$ cat src/rtl/mips_pipe_pkg.sv
// rtl/mips_pipe_pkg.sv - shared IF/ID pipeline types and widths
package mips_pipe_pkg;

  localparam int INSTR_W = 32;
  localparam int PC_W    = 32;
  localparam int SEL_W   = 3;
  localparam int SEL_LSB = 29;

  typedef struct packed {
    logic [INSTR_W-1:0] instr;
    logic [PC_W-1:0]    pc;
    logic [SEL_W-1:0]   sel;
  } if_id_entry_t;

  typedef enum logic [1:0] {
    EMPTY = 2'd0,
    ONE   = 2'd1,
    FULL  = 2'd2
  } skid_state_t;

endpackage

$ cat src/rtl/skid_slot.sv
// rtl/skid_slot.sv - one IF/ID entry register with valid, load and clear
module skid_slot
  import mips_pipe_pkg::*;
(
  input  logic         clk,
  input  logic         rst_n,
  input  logic         load,
  input  logic         clr,
  input  if_id_entry_t d,
  output logic         valid,
  output if_id_entry_t q
);

  // clr only drops the valid bit; the data keeps its last value
  always_ff @(posedge clk or negedge rst_n) begin
    if (!rst_n) begin
      valid <= 1'b0;
      q     <= '0;
    end else begin
      if (clr) begin
        valid <= 1'b0;
      end else if (load) begin
        valid <= 1'b1;
      end
      if (load && !clr) begin
        q <= d;
      end
    end
  end

endmodule

$ cat src/rtl/fetch_decode_skid.sv
// rtl/fetch_decode_skid.sv - IF/ID 2-entry skid buffer; FETCH_DECODE_SKID_PERF_EN adds stall_cnt
module fetch_decode_skid #(
  parameter int INSTR_W = mips_pipe_pkg::INSTR_W,
  parameter int PC_W    = mips_pipe_pkg::PC_W,
  parameter int SEL_LSB = mips_pipe_pkg::SEL_LSB
) (
  input  logic               clk,
  input  logic               rst_n,
  input  logic               flush,
  input  logic               in_valid,
  output logic               in_ready,
  input  logic [INSTR_W-1:0] in_instr,
  input  logic [PC_W-1:0]    in_pc,
  output logic               out_valid,
  input  logic               out_ready,
  output logic [INSTR_W-1:0] out_instr,
  output logic [PC_W-1:0]    out_pc,
  output logic [2:0]         out_sel
`ifdef FETCH_DECODE_SKID_PERF_EN
  ,
  output logic [15:0]        stall_cnt
`endif
);

  import mips_pipe_pkg::*;

  skid_state_t  state_q, state_d;
  if_id_entry_t in_entry, main_d, main_q, skid_q;
  logic main_v, skid_v;
  logic main_load, main_clr, main_from_skid, skid_load, skid_clr;
  logic in_fire, out_fire;

  assign in_fire  = in_valid & in_ready;
  assign out_fire = main_v & out_ready;

  // group field is captured at load time so out_sel is purely registered
  always_comb begin
    in_entry       = '0;
    in_entry.instr = in_instr;
    in_entry.pc    = in_pc;
    in_entry.sel   = in_instr[SEL_LSB+2:SEL_LSB];
  end

  assign main_d = main_from_skid ? skid_q : in_entry;

  always_ff @(posedge clk or negedge rst_n) begin
    if (!rst_n) begin
      state_q  <= EMPTY;
      in_ready <= 1'b1;
    end else begin
      state_q  <= state_d;
      in_ready <= (state_d != FULL);
    end
  end

  always_comb begin
    state_d        = state_q;
    main_load      = 1'b0;
    main_clr       = flush;
    main_from_skid = 1'b0;
    skid_load      = 1'b0;
    skid_clr       = flush;
    if (flush) begin
      state_d = EMPTY;
    end else begin
      unique case (state_q)
        EMPTY: begin
          if (in_fire) begin
            main_load = 1'b1;
            state_d   = ONE;
          end
        end
        ONE: begin
          if (in_fire && out_fire) begin
            main_load = 1'b1;
          end else if (in_fire) begin
            skid_load = 1'b1;
            state_d   = FULL;
          end else if (out_fire) begin
            main_clr = 1'b1;
            state_d  = EMPTY;
          end
        end
        FULL: begin
          if (out_fire) begin
            main_load      = 1'b1;
            main_from_skid = 1'b1;
            skid_clr       = 1'b1;
            state_d        = ONE;
          end
        end
        default: state_d = EMPTY;
      endcase
    end
  end

  skid_slot u_main (
    .clk   (clk),
    .rst_n (rst_n),
    .load  (main_load),
    .clr   (main_clr),
    .d     (main_d),
    .valid (main_v),
    .q     (main_q)
  );

  skid_slot u_skid (
    .clk   (clk),
    .rst_n (rst_n),
    .load  (skid_load),
    .clr   (skid_clr),
    .d     (in_entry),
    .valid (skid_v),
    .q     (skid_q)
  );

  assign out_valid = main_v;
  assign out_instr = main_q.instr;
  assign out_pc    = main_q.pc;
  assign out_sel   = main_q.sel;

`ifdef FETCH_DECODE_SKID_PERF_EN
  always_ff @(posedge clk or negedge rst_n) begin
    if (!rst_n) begin
      stall_cnt <= '0;
    end else if (main_v && !out_ready && stall_cnt != 16'hFFFF) begin
      stall_cnt <= stall_cnt + 16'd1;
    end
  end
`endif

endmodule
$ cat config.mk
export PLATFORM = ihp-sg13g2
export DESIGN_NAME = fetch_decode_skid
export DESIGN_NICKNAME = d
export VERILOG_FILES = /design/src/rtl/mips_pipe_pkg.sv /design/src/rtl/skid_slot.sv /design/src/rtl/fetch_decode_skid.sv
export SDC_FILE = /design/constraint.sdc
export NUM_CORES = 1
export LEC_CHECK = 0
export ABC_CLOCK_PERIOD_IN_PS = 1300
export BUFFER_PORTS_ARGS = -buffer_cell sg13g2_buf_2
export CAP_MARGIN = 20
export CELL_PAD_IN_SITES_DETAIL_PLACEMENT = 1
export CELL_PAD_IN_SITES_GLOBAL_PLACEMENT = 2
export CORE_MARGIN = 24
export CORE_UTILIZATION = 25
export CTS_CLUSTER_DIAMETER = 30
export DETAILED_ROUTE_END_ITERATION = 12
export MAX_ROUTING_LAYER = Metal4
export PLACE_DENSITY_LB_ADDON = 0.1
export SYNTH_ARGS = -nofsm -noshare
export SYNTH_HDL_FRONTEND = slang
export SYNTH_SLANG_ARGS = --single-unit
$ cat constraint.sdc
create_clock -name clk -period 1.3 [get_ports clk]
set_input_delay 0.26 -clock clk [delete_from_list [all_inputs] [get_ports clk]]
set_output_delay 0.26 -clock clk [all_outputs]
set_load 0.005 [all_outputs]
==> results of run 1 <==
path summary, 6_finish.rpt:
kind | startpoint | to | depth (start not counted)
min in group asynchronous | rst_n | u_skid.q[23] | 2
setup reg to reg | in_ready | u_main.q[52] | 7
max in group asynchronous | rst_n | u_main.q[53] | 3
hold reg to reg | u_skid.q[40] | u_skid.q[40] | 1
setup / recovery | in_ready | u_main.q[52] | 7
hold / removal | flush | u_main.valid | 2
report_power, final:
group          switching [uW]  total, uW  internal (uW)
sequential                585       8290           7700
clock                    1500       5150           3650
combinational             712       2280           1560
through the flow:
step                      utilization  worst slack, ns  hold slack [ns]  total power [uW]
after floorplan                     -            0.275            0.299              9610
after global placement          0.286           0.0410            0.304             10600
after detailed placement        0.286           0.0212            0.307             10700
after CTS                       0.322           0.0971           0.0368             15900
after global routing            0.322           0.0263           0.0420             16400
final                           0.322            0.134           0.0660             15700
registers in the layout, indices dropped and copies added (netlist names):
name / flops
u_skid.q: 64
state_q: 2
u_main.valid: 1
in_ready: 1
u_main.q: 64
cell families (layout without fill, tap and decap cells):
group | Yosys count | in the layout | share of synthesized area
xor gates and xnor gates | 1 | 1 | 0.00136
DFF | 132 | 132 | 0.604
and+or+nand+nor | 16 | 16 | 0.0159
muxes | 192 | 192 | 0.326
buffers and inverters | 25 | 261 | 0.0507
AOI/OAI and AO/OA | 2 | 2 | 0.00220
worst max-delay path, cell delays in order, from the launching register on:
cell and delay [ns]:
sg13g2_dfrbpq_1 0.18, sg13g2_nand2b_2 0.12, sg13g2_nor3_2 0.11, sg13g2_nand2_2 0.11, sg13g2_buf_8 0.11, sg13g2_buf_2 0.15
sg13g2_mux2_1 0.16, sg13g2_mux2_1 0.11
cell usage in the layout (no fill, tap or decap), types with 5 or more instances in the layout:
master,count
sg13g2_buf_1,35
sg13g2_buf_16,16
sg13g2_buf_2,164
sg13g2_buf_8,39
sg13g2_dfrbpq_1,132
sg13g2_inv_1,5
sg13g2_mux2_1,192
layout make-up:
cell class | count | area, sq um
clock inverters | 4 | 21.8
multi-input cells | 211 | 3690
repair buffers | 207 | 1910
flip-flops and latches | 132 | 6470
clock buffers | 49 | 1500
inverters | 1 | 5.44
fillers | 2796 | 28600
metal layers:
metal   GRT usage  up-vias  wire, um
Metal5          -        -         0
Metal3     0.0802        2     10500
Metal2      0.115     1682     12600
Metal4          0        0         7
Metal1          -     1911         -
==> impl_metrics.toml, run 1 <==
[timing]
slew_viol_final = 0
setup_repair_after_global_routing_missed_its_margin = "false"
max-slew-margin-rel = 0.911
tightest_pin_transition_ns = 0.223
final.period_utilization = 0.897
fanout_violations = 1
fin_crit_ns = 1.17
fmax_mhz = 858
final.setup_skew_ns = 0.00425
finalSetupTns_ns = 0
hold_violation_count_in_the_final_report = 0
setup_viol_count_final = 0

[detailed_routing]
postRouteWirelength_um = 23100
post_drt_wl_per_cell_um = 38.2
detail_route.first_pass.iterations = 4
drtAntennaViolNets = 0
post_route_drc = 0
vias_per_cell = 5.95
vias = 3595
drt_iter0_drc = 109

[grt]
global_route.overflow_total = 0
grt_pass1_vias = 4393
grt_pass1_wl_um = 34500
groute.usage.overall = 0.0664
antenna_found_initial = 0
grt_max_degree = 17

[die]
initial_utilization = 0.253
core_region_area_sq_um = 42200
io_pins = 138
num_rows = 54
design.die.area_sq_um = 65000
num_tap_cells = 0
die_h_um = 255
dieWidth_um = 255

[finish]
area.growth.synth_to_final_pct = 27.1
finish.instance_area_sq_um = 13600
fraction_of_final_layout_cells_with_drive_strength_greater_than_1 = 0.374
number_of_antenna_repair_diodes = 0
final_net_count = 671
layout.cells.non_filler = 604

[status]
run_status = "finished, violations left"
failed_checks = "max-fanout violations"

[yosys]
syn-instance-count = 368
postSynthRegisterBits = 132
postSynthAreaPerCell_sq_um = 29.1
portion_of_the_post_synthesis_area_used_by_sequential_elements = 0.604
synth.distinct_cells = 20
post_synth_main_area_contributors = "sg13g2_dfrbpq_1, sg13g2_mux2_1, sg13g2_buf_16"
synth_area_sq_um = 10700
synth_warnings = 1
synth_most_common_cell = "sg13g2_mux2_1"
synth_largest_area_cell = "sg13g2_dfrbpq_1"
yosys_most_used_dff = "sg13g2_dfrbpq_1"
synth_common_cells = "sg13g2_mux2_1, sg13g2_dfrbpq_1, sg13g2_buf_4"
post-synth-top-area-fraction = 0.604
synth.net_count = 437

[setup_path]
ff2ff_setup_slack_ns = 0.13
critPathMaxFanout = 8
critPathLaunchType = "flip-flop"
required_ns = 1.55
end_kind = "flip-flop"
timing_worst_setup_path_type = "reg -> reg"
cp_data_arrival_time_ns = 1.41

[placed_design]
numPortBuffers = 137
place_area_sq_um = 12100
gpl.final_weighted_congestion = 0.661
post-dp-hpwl_um = 18000
dpl.cell_count = 551

[clocking]
cts_max_path_buffers = 3
htree_num_levels = 5
numCtsBuffers = 49
cts.sink_count = 132
worst_skew_pair.late_latency_ns = 0.36
postCtsResizedCells = 0
tritoncts = "done"
cts.reportedPaths.clkPinSlew_ns = 0.02
cts_hold_repair.buffers = 0
postCtsSetupRepairBufs = 0
clock_tree.root_cell = "sg13g2_buf_8"

[pwr]
power.leakage_uw = 1.86
vdd.ir_drop.worst_mv = 9.16
power_density_over_cell_area_nw_per_um2 = 1160

[run]
cap_violations = 0

[hold_path]
min-delay-path-class = "in -> reg"
Power figures use the tool's default switching activity.
==> run 2, diff against run 1 <==
--- a/config.mk
+++ b/config.mk
@@ -5,6 +5,7 @@
 export SDC_FILE = /design/constraint.sdc
 export NUM_CORES = 1
 export LEC_CHECK = 0
+export ABC_AREA = 1
 export ABC_CLOCK_PERIOD_IN_PS = 1300
 export BUFFER_PORTS_ARGS = -buffer_cell sg13g2_buf_2
 export CAP_MARGIN = 20
@@ -12,6 +13,7 @@
 export CELL_PAD_IN_SITES_GLOBAL_PLACEMENT = 2
 export CORE_MARGIN = 24
 export CORE_UTILIZATION = 25
+export CTS_BUF_LIST = sg13g2_buf_8
 export CTS_CLUSTER_DIAMETER = 30
 export DETAILED_ROUTE_END_ITERATION = 12
 export MAX_ROUTING_LAYER = Metal4
==> run 2 against run 1 <==
The flow still finishes with violations (max-fanout violations); die area increased by 8.1%; via count increased by 56%; flip-flop and latch count unchanged; final cell count increased by 72%; fmax increased by 0.44%; register-to-register slack about the same; synthesized cell count increased by 110%; critical path depth increased by 3; non-clock buffer count increased by 47; worst setup slack improved by 0.0051 ns; utilization increased by 0.16 points; clock power decreased by 19%; largest cell class unchanged.
==> impl_metrics.toml, run 2 <==
[finish]
area.growth.synth_to_final_pct = 26.2
final_cell_mix = "sg13g2_nand2_1, sg13g2_buf_2, sg13g2_dfrbpq_1, sg13g2_buf_8, sg13g2_inv_1"
layout_commonest_cell = "sg13g2_nand2_1"
n_fill_cell = 3350
final_net_count = 1105
number_of_antenna_repair_diodes = 0
finish.instance_area_sq_um = 14900
fraction_of_final_layout_cells_with_drive_strength_greater_than_1 = 0.259
layout_top_registers = "u_main.q (64), u_skid.q (64), state_q (2)"

[detailed_routing]
drt_iter0_drc = 152
vias = 5617
metal4_wirelength_um = 25
detail_route.first_pass.iterations = 4
wl_metal2_um = 15600
postRouteWirelength_um = 29600
routed-wl-metal3_um = 14000
post_route_drc = 0
drtAntennaViolNets = 0
vias_per_cell = 5.41
post_drt_wl_per_cell_um = 28.5

[setup_path]
cp_data_arrival_time_ns = 1.32
end_kind = "flip-flop"
timing_worst_setup_path_type = "reg -> reg"
required_ns = 1.46
reg2reg_depth = 10
critPathLaunchType = "flip-flop"
critPathMaxFanout = 8

[grt]
groute.usage.overall = 0.0789
grt_pass1_wl_um = 45800
grt_pass1_vias = 6546
global_route.overflow_total = 0
antenna_found_initial = 0
grt_max_degree = 17

[timing]
final.setup_skew_ns = 0.00493
hold_violation_count_in_the_final_report = 0
fanout_violations = 1
setup_viol_count_final = 0
final.period_utilization = 0.893
max-slew-margin-rel = 0.904
slew_viol_final = 0
tightest_pin_transition_ns = 0.240
setup_repair_after_global_routing_missed_its_margin = "false"
fmax_mhz = 862
finalSetupTns_ns = 0
fin_crit_ns = 1.16

[yosys]
synth_largest_area_cell = "sg13g2_dfrbpq_1"
synth_warnings = 1
synth_common_cells = "sg13g2_nand2_1, sg13g2_dfrbpq_1, sg13g2_inv_1, sg13g2_o21ai_1, sg13g2_nand3_1"
synth_area_sq_um = 11800
post_synth_main_area_contributors = "sg13g2_dfrbpq_1, sg13g2_nand2_1, sg13g2_o21ai_1"
synth.net_count = 853
portion_of_the_post_synthesis_area_used_by_sequential_elements = 0.549
yosys_most_used_dff = "sg13g2_dfrbpq_1"
post-synth-top-area-fraction = 0.549
syn-instance-count = 784
postSynthAreaPerCell_sq_um = 15.0
synth.distinct_cells = 15
postSynthRegisterBits = 132
synth_most_common_cell = "sg13g2_nand2_1"

[clocking]
worst_skew_pair.late_latency_ns = 0.30
cts.sink_count = 132
cts_max_path_buffers = 3
tritoncts = "done"
cts.reportedPaths.clkPinSlew_ns = 0.03
numCtsBuffers = 49
clock_tree.root_cell = "sg13g2_buf_8"
htree_num_levels = 5

[hold_path]
min-delay-path-class = "in -> reg"
hold-path-cell-count = 3

[pwr]
power_frac_comb = 0.133
vdd.ir_drop.worst_mv = 20.0
switching_power_uw = 2760
sequentialPowerShare = 0.565
power_density_over_cell_area_nw_per_um2 = 928
p_int_uw = 11000
fraction_of_power_spent_switching_nets = 0.200
clock_power_share = 0.302
power.leakage_uw = 1.94

[die]
dieWidth_um = 265
io_pins = 138
num_tap_cells = 0
initial_utilization = 0.256
die_h_um = 265
core_region_area_sq_um = 45900
num_rows = 56
design.die.area_sq_um = 70200

[placed_design]
place_area_sq_um = 13600
numPortBuffers = 137
post-dp-hpwl_um = 23400
gpl.final_weighted_congestion = 0.624

[status]
failed_checks = "max-fanout violations"
run_status = "finished, violations left"

[run]
cap_violations = 0
run 2: power groups by stage:
stage / registers (uW) / clock network [uW] / logic, uW
finish: 7800 / 4160 / 1830
global route: 7920 / 4480 / 2120
CTS: 7820 / 4260 / 1900
detailed placement: 7850 / 0 / 1890
global placement: 7830 / 0 / 1840
floorplan: 7740 / 0 / 907
run 2: worst paths after layout:
| check | startpoint | to | slack (ns) |
|---|---|---|---|
| setup / recovery | state_q[1] | u_skid.q[46] | 0.14 |
| hold / removal | in_instr[5] | u_skid.q[40] | 0.14 |
| setup reg to reg | state_q[1] | u_skid.q[46] | 0.14 |
| hold reg to reg | u_main.q[45] | u_main.q[45] | 0.29 |
| max in group asynchronous | rst_n | u_skid.q[19] | 0.64 |
| min in group asynchronous | rst_n | u_main.q[28] | 0.25 |
run 2: area by class of cell:
type | instances | area (sq um) | area share
flip-flops and latches | 132 | 6470 | 0.435
multi-input cells | 530 | 4120 | 0.277
repair buffers | 254 | 2730 | 0.183
clock buffers | 49 | 1160 | 0.0777
inverters | 69 | 379 | 0.0255
clock inverters | 4 | 21.8 | 0.00146
run 2: logic make-up after synthesis:
kind of cell	after synthesis	share of synthesized area
and+or+nand+nor	463	0.298
DFF	132	0.549
buffers and inverters	122	0.102
AOI/OAI and AO/OA	67	0.0516
run 2: timing repair:
item                                    CTS  global route
endpoints found under the setup margin    8            13
resized for setup                         0             3
gates cloned                              0             0
hold buffers                              0             0
pin swaps                                 1             0
setup buffers                             4             0
run 2: critical path, stage by stage (launching register included):
cell	delay, ns
sg13g2_dfrbpq_1	0.16
sg13g2_inv_1	0.06
sg13g2_nand2_1	0.08
sg13g2_nor2_2	0.07
sg13g2_buf_1	0.08
sg13g2_nand2b_1	0.09
sg13g2_buf_2	0.12
sg13g2_buf_8	0.09
sg13g2_buf_2	0.08
sg13g2_buf_2	0.11
sg13g2_o21ai_1	0.10
run 2: per-stage QoR:
stage	util	worst slack, ns	power [uW]	std cells	hold WS [ns]
after detailed placement	0.297	-0.0772	9740	981	0.282
after global placement	0.297	0.0430	9670	979	0.278
final	0.324	0.139	13800	1038	0.142
after CTS	0.324	0.0489	14000	1038	0.115
after floorplan	-	0.370	8650	784	0.268
after global routing	0.324	0.000252	14500	1038	0.116
run 2: per-layer routing:
| layer | part of all wire | global-route usage | vias up |
|---|---|---|---|
| Metal5 | 0 | - | - |
| Metal4 | 0.00084 | 0 | 0 |
| Metal3 | 0.47 | 0.0981 | 12 |
| Metal2 | 0.53 | 0.133 | 2576 |
| Metal1 | - | - | 3029 |
